===== src/rtl/imem_loader_pkg.sv =====
// Shared definitions for the boot-time instruction-memory loader
// and the core-side write port it drives.
package imem_loader_pkg;

    typedef enum logic [2:0] {
        ST_IDLE,
        ST_LEN0,
        ST_LEN1,
        ST_DATA,
        ST_DONE
    } state_t;

    localparam logic [7:0] SYNC_BYTE_DEF = 8'hA5;

    localparam logic [1:0] LANE_FIRST = 2'd0;
    localparam logic [1:0] LANE_LAST  = 2'd3;

    localparam int IMEM_ADDR_W = 32;
    localparam int IMEM_DATA_W = 32;

    function automatic logic [IMEM_ADDR_W-1:0] word_to_byte_addr(
        input logic [15:0] idx
    );
        return {14'd0, idx, 2'b00};
    endfunction

endpackage


===== src/rtl/imem_word_packer.sv =====
// Packs a byte stream little-endian into 32-bit words; the fourth
// byte completes the word combinationally alongside word_valid.
module imem_word_packer
    import imem_loader_pkg::*;
(
    input  logic        clk,
    input  logic        rst,
    input  logic        clear,
    input  logic        byte_valid,
    input  logic [7:0]  byte_data,
    output logic        word_valid,
    output logic [31:0] word
);

    logic [1:0]  lane;
    logic [23:0] shreg;

    always_ff @(posedge clk) begin
        if (rst || clear) begin
            lane  <= LANE_FIRST;
            shreg <= '0;
        end else if (byte_valid) begin
            lane  <= lane + 2'd1;
            shreg <= {byte_data, shreg[23:8]};
        end
    end

    // After three bytes shreg holds {b2,b1,b0}; the live byte is b3.
    assign word_valid = byte_valid && (lane == LANE_LAST);
    assign word       = {byte_data, shreg};

endmodule


===== src/rtl/imem_loader.sv =====
// Framed byte-stream loader for instruction memory; holds the core
// in reset until the whole image has been written.
module imem_loader
    import imem_loader_pkg::*;
#(
    parameter int         ADDR_WIDTH = 10,
    parameter logic [7:0] SYNC_BYTE  = SYNC_BYTE_DEF
) (
    input  logic                   clk,
    input  logic                   rst,
    input  logic [7:0]             s_data,
    input  logic                   s_valid,
    output logic                   s_ready,
    output logic                   mem_we,
    output logic [IMEM_ADDR_W-1:0] mem_addr,
    output logic [IMEM_DATA_W-1:0] mem_wdata,
    output logic                   cpu_rst,
    output logic                   busy,
    output logic                   done,
    output logic                   err
);

    localparam logic [16:0] DEPTH = 17'(2 ** ADDR_WIDTH);

    state_t      state;
    state_t      state_next;
    logic [7:0]  cnt_lo;
    logic [15:0] count;
    logic [15:0] word_index;
    logic        accept;
    logic        is_sync;
    logic        in_range;
    logic        last_word;
    logic        lane_clear;
    logic        byte_valid;
    logic        word_valid;
    logic [31:0] word;

    assign accept     = s_valid && s_ready;
    assign is_sync    = (s_data == SYNC_BYTE);
    assign in_range   = ({1'b0, word_index} < DEPTH);
    assign last_word  = ((word_index + 16'd1) == count);
    assign byte_valid = accept && (state == ST_DATA);

    imem_word_packer u_packer (
        .clk        (clk),
        .rst        (rst),
        .clear      (lane_clear),
        .byte_valid (byte_valid),
        .byte_data  (s_data),
        .word_valid (word_valid),
        .word       (word)
    );

    always_ff @(posedge clk) begin
        if (rst) state <= ST_IDLE;
        else     state <= state_next;
    end

    always_comb begin
        state_next = state;
        lane_clear = 1'b0;
        busy       = 1'b0;
        done       = 1'b0;
        unique case (state)
            ST_IDLE, ST_DONE: begin
                done = (state == ST_DONE);
                if (accept && is_sync) state_next = ST_LEN0;
            end
            ST_LEN0: begin
                busy = 1'b1;
                if (accept) state_next = ST_LEN1;
            end
            ST_LEN1: begin
                busy = 1'b1;
                if (accept) begin
                    lane_clear = 1'b1;
                    if ({s_data, cnt_lo} == 16'd0) state_next = ST_DONE;
                    else                           state_next = ST_DATA;
                end
            end
            ST_DATA: begin
                busy = 1'b1;
                if (word_valid && last_word) state_next = ST_DONE;
            end
            default: state_next = ST_IDLE;
        endcase
        cpu_rst = !done;
    end

    always_ff @(posedge clk) begin
        if (rst) begin
            s_ready    <= 1'b0;
            mem_we     <= 1'b0;
            mem_addr   <= '0;
            mem_wdata  <= '0;
            err        <= 1'b0;
            cnt_lo     <= '0;
            count      <= '0;
            word_index <= '0;
        end else begin
            s_ready <= 1'b1;
            mem_we  <= 1'b0;
            if (state == ST_LEN0 && accept) cnt_lo <= s_data;
            if (state == ST_LEN1 && accept) begin
                count      <= {s_data, cnt_lo};
                word_index <= '0;
                err        <= 1'b0;
            end
            // Words past the end of memory are consumed but never written.
            if (word_valid) begin
                word_index <= word_index + 16'd1;
                if (in_range) begin
                    mem_we    <= 1'b1;
                    mem_addr  <= word_to_byte_addr(word_index);
                    mem_wdata <= word;
                end else begin
                    err <= 1'b1;
                end
            end
        end
    end

endmodule


===== config.mk =====
export PLATFORM = asap7
export DESIGN_NAME = imem_loader
export DESIGN_NICKNAME = d
export VERILOG_FILES = /design/src/rtl/imem_loader_pkg.sv /design/src/rtl/imem_word_packer.sv /design/src/rtl/imem_loader.sv
export SDC_FILE = /design/constraint.sdc
export NUM_CORES = 1
export LEC_CHECK = 0
export ABC_AREA = 1
export BUFFER_PORTS_ARGS = -buffer_cell BUFx2_ASAP7_75t_R
export CELL_PAD_IN_SITES_DETAIL_PLACEMENT = 0
export CELL_PAD_IN_SITES_GLOBAL_PLACEMENT = 2
export CORE_MARGIN = 1
export CORE_UTILIZATION = 41
export CORNER = BC
export DETAILED_ROUTE_END_ITERATION = 16
export PLACE_DENSITY = 0.95
export SETUP_SLACK_MARGIN = 20.0
export SYNTH_ARGS = -nofsm -noshare
export SYNTH_HDL_FRONTEND = slang
export SYNTH_SLANG_ARGS = --single-unit

===== constraint.sdc =====
# times in ps, capacitances in fF
create_clock -name clk -period 410 [get_ports clk]
set_input_delay 41 -clock clk [delete_from_list [all_inputs] [get_ports clk]]
set_output_delay 41 -clock clk [all_outputs]
set_load 0.5 [all_outputs]

* Word level (Yosys, flattened, before mapping)
Index checks and enable logic that the tools add are counted.
Word-level totals: register bits after elaboration 120, bits of input ports 11, output and inout bits 70, logic and storage cells 60
Cells by class: add/sub/neg operators 2, magnitude comparators 1, equal/unequal tests 11, muxes and demuxes 17, bitwise logic cells 1, reduce and logical (&&, ||, !) cells 17
Operators with widths (count):
- 16-bit 2-to-1 mux | 2
- 16-bit by 1-bit adder with 16-bit output (second input constant) | 1
- 16-bit equality test | 1
- 16-bit logical NOT | 1
- 16-bit by 11-bit less-than comparator with 1-bit output (second input constant) | 1
- 3-bit 2-to-1 mux | 5
- 3-bit one-hot mux with 4 select lines | 1
- 1-bit 2-to-1 mux | 9
- 8-bit equality test (second input constant) | 1
- 1-bit logical AND | 7
- 3-bit by 2-bit equality test with 1-bit output (second input constant) | 2
- 2-bit inequality test (second input constant) | 3
- 4-bit AND reduction | 1
- 2-bit OR reduction | 2
- 3-bit by 1-bit equality test with 1-bit output (second input constant) | 1
- 3-bit equality test (second input constant) | 1
- 3-bit logical NOT | 1
- 3-bit OR reduction | 1
- 2-bit by 1-bit adder with 2-bit output (second input constant) | 1
- 2-bit equality test (second input constant) | 1
- 2-bit by 1-bit inequality test with 1-bit output (second input constant) | 1
- 2-bit AND reduction | 1
- 2-bit nonzero test | 1
- 1-bit logical NOT | 1
- other kinds (2) | 2

* Depth between registers and ports, before layout
Gate-level depths: netlist of the first run.
depth after elaboration 6, gate-level depth with buffers 15

* By module
From an unflattened synthesis of the first run, not the netlist that was laid out.
Unflattened totals: cells, all modules 765, area, all modules 93.137 um^2
By module, submodules not included:
- imem_loader | instances 1, cells each 618, area an instance 75.393 um^2, sequential area each 27.410 um^2
- imem_word_packer | instances 1, cells each 147, area an instance 17.744 um^2, sequential area each 7.582 um^2

* Least setup slack after synthesis of the first run
No wires, ideal clock.
kind reg-to-reg, start point reg word_index[3], end point reg state[0], data arrival time 242.2 ps, slack 152.8 ps, cell stages (with the launch flop) 11, path buffers 0, clock period less this slack 257.2 ps, cell sequence DFFHQNx1 > INVx1 > NAND3x1 > NOR2x1 > XOR2x2 > XOR2x2 > NOR2x1 > NAND2x1 > OAI21x1 > NAND2x1 > OA21x2
On the way: cells in the longest elaborated chain, start to end 5
RTL lines:
- start: declaration | line imem_loader.sv:29 | logic [15:0] word_index;
- start signal: assignment | line imem_loader.sv:112 | word_index <= word_index + 16'd1;
- 16-bit by 1-bit adder with 16-bit output | line imem_loader.sv:42 | assign last_word = ((word_index + 16'd1) == count);
- 16-bit equality test | line imem_loader.sv:42
- 1-bit logical AND | line imem_loader.sv:84 | if (word_valid && last_word) state_next = ST_DONE;
- 2-bit by 1-bit inequality test with 1-bit output (no source line)
- 4-bit AND reduction (no source line)
- end signal: assignment | line imem_loader.sv:57 | else state <= state_next;
- end: declaration | line imem_loader.sv:25 | state_t state;
Every way passes these cells. A chain may end at the register's enable or synchronous reset.

* Worst setup path in the final report of the first run
start point reg state[1], end point reg mem_wdata[28]
On the way: cells in the longest elaborated chain, start to end 4
RTL lines:
- 3-bit by 2-bit equality test with 1-bit output | line imem_loader.sv:43 | assign byte_valid = accept && (state == ST_DATA);
- 1-bit logical AND | line imem_loader.sv:43
- 1-bit logical AND | line imem_word_packer.sv:29 | assign word_valid = byte_valid && (lane == LANE_LAST);
- 2-bit AND reduction (no source line)
- end signal: assignment | line imem_loader.sv:116 | mem_wdata <= word;
- end: declaration | line imem_loader.sv:16 | output logic [IMEM_DATA_W-1:0] mem_wdata,
Every way passes these cells.

==> flow_summary.ini, run 1 <==
[synth]
synthArstFlopShare_pct = 0
synth_top_area_cell = DFFHQNx1
synth_area_leaders = DFFHQNx1, OA21x2, INVx1, NAND2x1, OA211x2
ys_dominant_reg_cell = DFFHQNx1
ys_ff_latch = 120
synth_top_area_share_pct = 40.2
yosysMostFrequentCell = INVx1
synth_cells = 711
synth_seq_area_share_pct = 40.2
ys.warnings.count = 1
synth_cell_types = 30
syn_avg_cell_area_um2 = 0.122
synth_common_cells = INVx1, DFFHQNx1, OA21x2
synth_area_um2 = 87.0

[worst_setup_path]
critPathMaxFanout = 32
r2r_cells = 8
reg2reg_setup_slack_ps = 107
critical_path_arrival_ps = 361
required_ps = 468
r2r_start = state[1]
reg2reg_to = mem_wdata[28]
cp-start-kind = flip-flop
crit_type = reg2reg
critPathCaptureType = flip-flop

[pwr]
power.density_mw_per_mm2 = 11000
vdd_drop_max_mv = 2.83
p_leak_nw = 66.9

[global_route]
grt_overflow = 0
grt_util_all_layers_pct = 7.49
grt_pass1_vias = 5493
grt_max_degree = 78
grt_pass1_wl_um = 2670

[routing]
routed_wl_um = 1680
wire_per_inst_um = 1.89
dr.first_iter.drc_count = 139
vias_per_cell = 6.58
firstDrtPassIters = 4
num_vias = 5838
drcViolationCount = 0
postRouteAntennaNets = 0

[cts]
cts_root_buffer = BUFx4
cts-htree-levels = 4
cts_resized = 0
clk_pin_slew_ps = 11
cts_buffers = 17
clock_latency_ps = 63
cts.sinks = 120
cts_tree = done
clockBufferDepth = 2

[floorplanning]
die_h_um = 16.6
start_util_pct = 41.9
std_cell_rows = 53
dieArea_um2 = 275
io_pins = 81
die_w_um = 16.6
coreArea_um2 = 208

[layout]
layout-drive-gt1-share_pct = 36.5
fillers = 1025
nets = 780
areaGrowthSynthToFinish_pct = 13.9
final_util_pct = 47.7
diodes = 0

[worst_hold_path]
min_to = count[11]
hold_depth = 2
worst_hold_startpoint = s_data[3]
min_path_type = in2reg

[sta]
finalCritPeriodShare_pct = 73.9
rsz0062_at_grt = false
tns_ps = 0
maxSlewHeadroom_pct = 55.0
drv_slew = 0
max_freq_mhz = 3300
layout_min_cycle_time_ps = 303
hold_violations = 0
setup_violations = 0
worst_pin_slew_ps = 144
fin_worst_skew_ps = 5.06

[place]
io_buffers = 64
place_congestion = 0.556
dp_hpwl_um = 1210

[run_status]
outcome = complete, no violations

[run]
drv_cap = 0
## kinds of logic (layout without fill, tap and decap cells)
kind of cell / count (synthesis) / count (layout) / share of synthesized area, %
other: 1 / 16 / 0.0503
XOR/XNOR: 15 / 15 / 2.76
AO/OA/AOI/OAI: 190 / 190 / 24.0
buffers and inverters: 201 / 256 / 11.9
AND/OR/NAND/NOR: 183 / 183 / 20.9
flip-flops: 120 / 120 / 40.2
adder cells (fa/ha/maj): 1 / 1 / 0.151
## layer usage
metal  track usage (%)  vias up  share of wire, %  wire length [um]
M7                   0        -                 0                 0
M2                17.2     3142                41               690
M3                14.5      272                48               798
M5                2.72        0               3.2                53
M6                   0        0                 0                 0
M1                   -     2364                 -                 -
M4                2.21       60               8.1               135
## through the flow
| stage | total power [W] | setup slack (ps) | instances | hold WS [ps] | area [um2] |
|---|---|---|---|---|---|
| floorplan | 0.000476 | 153 | 726 | 36.5 | 87.7 |
| global placement | 0.000478 | 120 | 851 | 38.4 | 92.3 |
| detailed placement | 0.000478 | 114 | 851 | 38.7 | 92.3 |
| CTS | 0.00109 | 118 | 883 | 0.506 | 98.8 |
| global route | 0.00111 | 106 | 887 | 0.0471 | 99.1 |
| finish | 0.00109 | 107 | 887 | 1.22 | 99.1 |
## worst max-delay path by stage
| stage | from | endpoint | slack, ps | cells after the start |
|---|---|---|---|---|
| after floorplan | word_index[3] | state[0] | 153 | 10 |
| after global placement | state[1] | mem_addr[7] | 120 | 8 |
| after detailed placement | state[1] | mem_addr[9] | 114 | 8 |
| after CTS | state[1] | mem_addr[9] | 118 | 8 |
| after global routing | state[1] | mem_addr[9] | 106 | 8 |
| final | state[1] | mem_wdata[28] | 107 | 8 |
## cell usage in the layout, fill, tap and decap left out, types with 2 or more instances in the layout
cell / n
XOR2x2: 15
BUFx3: 3
OAI21x1: 17
AND3x1: 11
TIELOx1: 16
BUFx6f: 2
NAND3x1: 15
AO32x1: 15
AO21x1: 7
AND5x1: 2
DFFHQNx1: 120
BUFx12: 5
NAND2x2: 6
BUFx24: 3
NOR3x1: 5
BUFx2: 71
NAND2x1: 73
OA21x2: 77
INVx2: 2
INVx1: 149
BUFx4f: 4
OA211x2: 50
NOR2x1: 36
AND2x2: 24
BUFx10: 16
AOI21x1: 22
NOR2x2: 4
AND4x1: 4
## layout make-up
type	count	area, um2	share of cell area, %
flip-flops and latches	120	35.0	35.3
inverters	151	6.63	6.69
well taps	106	3.09	3.12
repair buffers	74	5.58	5.63
tie cells	16	0.700	0.706
multi-input cells	389	41.7	42.0
clock buffers	31	6.46	6.52
## flip-flops by register name, indices dropped and copies added, names as in the netlist
| signal | flops |
|---|---|
| mem_wdata | 32 |
| u_packer.shreg | 24 |
| count | 16 |
| mem_addr | 16 |
| word_index | 16 |
| cnt_lo | 8 |
| state | 3 |
| u_packer.lane | 2 |
| err | 1 |
| mem_we | 1 |
| s_ready | 1 |
## worst max-delay path, cell delays in order (launching register included)
cell,delay [ps]
DFFHQNx1,48
INVx1,24
AND3x1,27
NAND3x1,27
INVx2,23
NAND2x2,52
BUFx6f,31
NAND2x1,9
OA211x2,26
## what timing repair did
action                                 CTS  global route
setup buffers                            0             0
endpoints found under the hold margin    1             4
hold buffers                             1             4
## power by group
group          switching (W)  leakage (nW)  internal (W)
combinational      0.0000142          41.0    0.00000901
sequential      0.0000000884          19.8      0.000443
clock               0.000185          6.15      0.000439
total               0.000199          66.9      0.000890
Power figures use the tool's default switching activity.
==> run 2, diff against run 1 <==
Settings changed: ABC_AREA 1 to 0, CORE_UTILIZATION 41 to 38, PLACE_DENSITY 0.95 to 0.9.
Clock period 410 ps to 283 ps, I/O delays scaled along.
==> run 2 against run 1 <==
  * Cell area fell by 4.1%
  * Setup slack got worse by 79 ps
  * Wire length rose by 3.6%
  * Combinational power rose by 6%
  * Sequential power rose by 45%
  * Synthesized area fell by 3.6%
  * Critical path depth did not move
  * Power rose by 28%
  * First-iteration DRC count rose by 41%
  * Fmax rose by 19%
  * Synthesized cell count fell by 5.5%
  * Die area rose by 3.6%
  * Critical endpoint is now state[2]
==> flow_summary.ini, run 2 <==
[synth]
ys_ff_latch = 120
synthArstFlopShare_pct = 0
yosysMostFrequentCell = DFFHQNx1
synth_seq_area_share_pct = 41.7
synth_common_cells = DFFHQNx1, INVx1, OA211x2
synth_top_area_share_pct = 41.7
synth_area_leaders = DFFHQNx1, OA211x2, AO21x1, NAND2x1, INVx1
syn_avg_cell_area_um2 = 0.125
synth_cell_types = 33
synth_area_um2 = 83.9
ys_dominant_reg_cell = DFFHQNx1
synth_top_area_cell = DFFHQNx1
synth_cells = 672
ys.warnings.count = 1

[layout]
top_register = mem_wdata
nets = 746
layout-drive-gt1-share_pct = 35.9
fin_cells = 852
final_util_pct = 44.1
largestRegisters = mem_wdata: 32 flops, u_packer.shreg: 24 flops
layout_commonest_cell = DFFHQNx1
fin_area_um2 = 95.0
final_cell_mix = DFFHQNx1, INVx1, OA211x2, BUFx2, AO21x1
diodes = 0
fillers = 1085
largest_reg_flops = 32
areaGrowthSynthToFinish_pct = 13.2

[floorplanning]
io_pins = 81
std_cell_rows = 54
dieArea_um2 = 284
die_w_um = 16.9
die_h_um = 16.9
coreArea_um2 = 216
start_util_pct = 38.9

[worst_setup_path]
critical_path.cell_chain = OR4x1, BUFx3, OR3x1, AND3x1, AOI211x1, AND5x1, AO21x1, AO32x2
cp-start-kind = flip-flop
path_buf_inv = 1
cp.depth = 8
required_ps = 335
path_delay_family = simple AND/OR/NAND/NOR gates
critPathMaxFanout = 18
critical_path_arrival_ps = 307
critPathCaptureType = flip-flop
crit_path_top_delay_cell = DFFHQNx1
r2r_cells = 8
crit_type = reg2reg
slowest_delay_ps = 45

[place]
dp_hpwl_um = 1200
dp_cells = 815
io_buffers = 64
dpl_cell_area_um2 = 89.3
place_congestion = 0.547

[routing]
num_vias = 6082
drcViolationCount = 0
dr.first_iter.drc_count = 196
vias_per_cell = 7.14
wire_per_inst_um = 2.04
postRouteAntennaNets = 0
firstDrtPassIters = 4
routed_wl_um = 1740

[worst_hold_path]
hold_depth = 3
min_path_type = in2reg

[pwr]
p_leak_nw = 66.8
power_w = 0.00140
vdd_drop_max_mv = 5.32
power.density_mw_per_mm2 = 14700

[sta]
setup_violations = 0
tns_ps = 0
max_freq_mhz = 3920
drv_slew = 0
rsz0062_at_grt = false
finalCritPeriodShare_pct = 90.1
fin_worst_skew_ps = 3.79
worst_pin_slew_ps = 131
layout_min_cycle_time_ps = 255
maxSlewHeadroom_pct = 59.0
hold_violations = 0

[global_route]
grt_pass1_vias = 5572
grt_util_all_layers_pct = 7.55
grt_pass1_wl_um = 2770
grt_overflow = 0
grt_max_degree = 55

[cts]
cts-htree-levels = 4
clock_latency_ps = 61
cts.sinks = 120
clockBufferDepth = 2
cts_root_buffer = BUFx4
cts_buffers = 17
clk_pin_slew_ps = 11
cts_tree = done

[run_status]
outcome = complete, no violations

[run]
drv_cap = 0
==> run 2: cell types whose count changed after synthesis, moves of 10 or more <==
cell and change:
NOR2x1 -25, OR3x1 +16, OAI21x1 -10, AND3x1 +12
AND2x2 -15, AO32x1 -15, NAND2x1 -13, BUFx2 +14
AO21x1 +55, OA21x2 -63, OR4x1 +13, OA211x2 +43
INVx1 -39, NAND3x1 -12
==> run 2: area by class of cell <==
cell class / count / area (um2) / area share [%]
flip-flops and latches: 120 / 35.0 / 36.8
inverters: 110 / 4.81 / 5.06
clock buffers: 28 / 5.03 / 5.29
repair buffers: 96 / 7.45 / 7.84
tie cells: 16 / 0.700 / 0.736
well taps: 108 / 3.15 / 3.31
multi-input cells: 374 / 38.9 / 40.9
==> run 2: power breakdown <==
part           switching (W)  internal, W
logic              0.0000174   0.00000722
registers        0.000000193     0.000642
clock network       0.000252     0.000479
==> run 2: metrics by stage <==
stage	hold slack (ps)	setup slack (ps)
global placement	40.3	31.6
detailed placement	40.7	28.3
floorplan	37.2	20.6
global route	3.42	24.8
CTS	5.25	31.2
finish	6.02	28.1
==> run 2: final timing paths <==
kind	end	slack, ps	from
setup reg to reg	state[2]	28	word_index[2]
setup / recovery	state[2]	28	word_index[2]
hold reg to reg	mem_addr[15]	41	mem_addr[15]
hold / removal	word_index[14]	6	rst
==> run 2: kinds of logic (layout without fill, tap and decap cells) <==
family | count (synthesis) | after routing | synth area share, %
XOR/XNOR | 13 | 13 | 2.48
buffers and inverters | 177 | 234 | 11.9
AO/OA/AOI/OAI | 197 | 197 | 25.4
AND/OR/NAND/NOR | 163 | 163 | 18.3
other | 1 | 16 | 0.0521
adder cells (fa/ha/maj) | 1 | 1 | 0.156
flip-flops | 120 | 120 | 41.7
==> run 2: layer usage <==
layer,wire length [um],share of wire [%],GRT usage (%),up-vias
M1,-,-,-,2362
M2,740,43,18.3,3329
M3,798,46,14.0,337
M4,163,9.4,2.74,54
M5,35,2.0,1.97,0
M6,0,0,0,0
M7,0,0,0,-
==> run 2: what timing repair did <==
action	CTS	global route
setup buffers	0	0
gates resized for setup	0	0
hold buffers	9	0
endpoints found under the setup margin	0	0
endpoints found under the hold margin	42	0
==> run 2: worst register-to-register path: stages (launching register included) <==
cell,delay [ps]
DFFHQNx1,45
OR4x1,33
BUFx3,27
OR3x1,37
AND3x1,18
AOI211x1,11
AND5x1,35
AO21x1,19
AO32x2,22
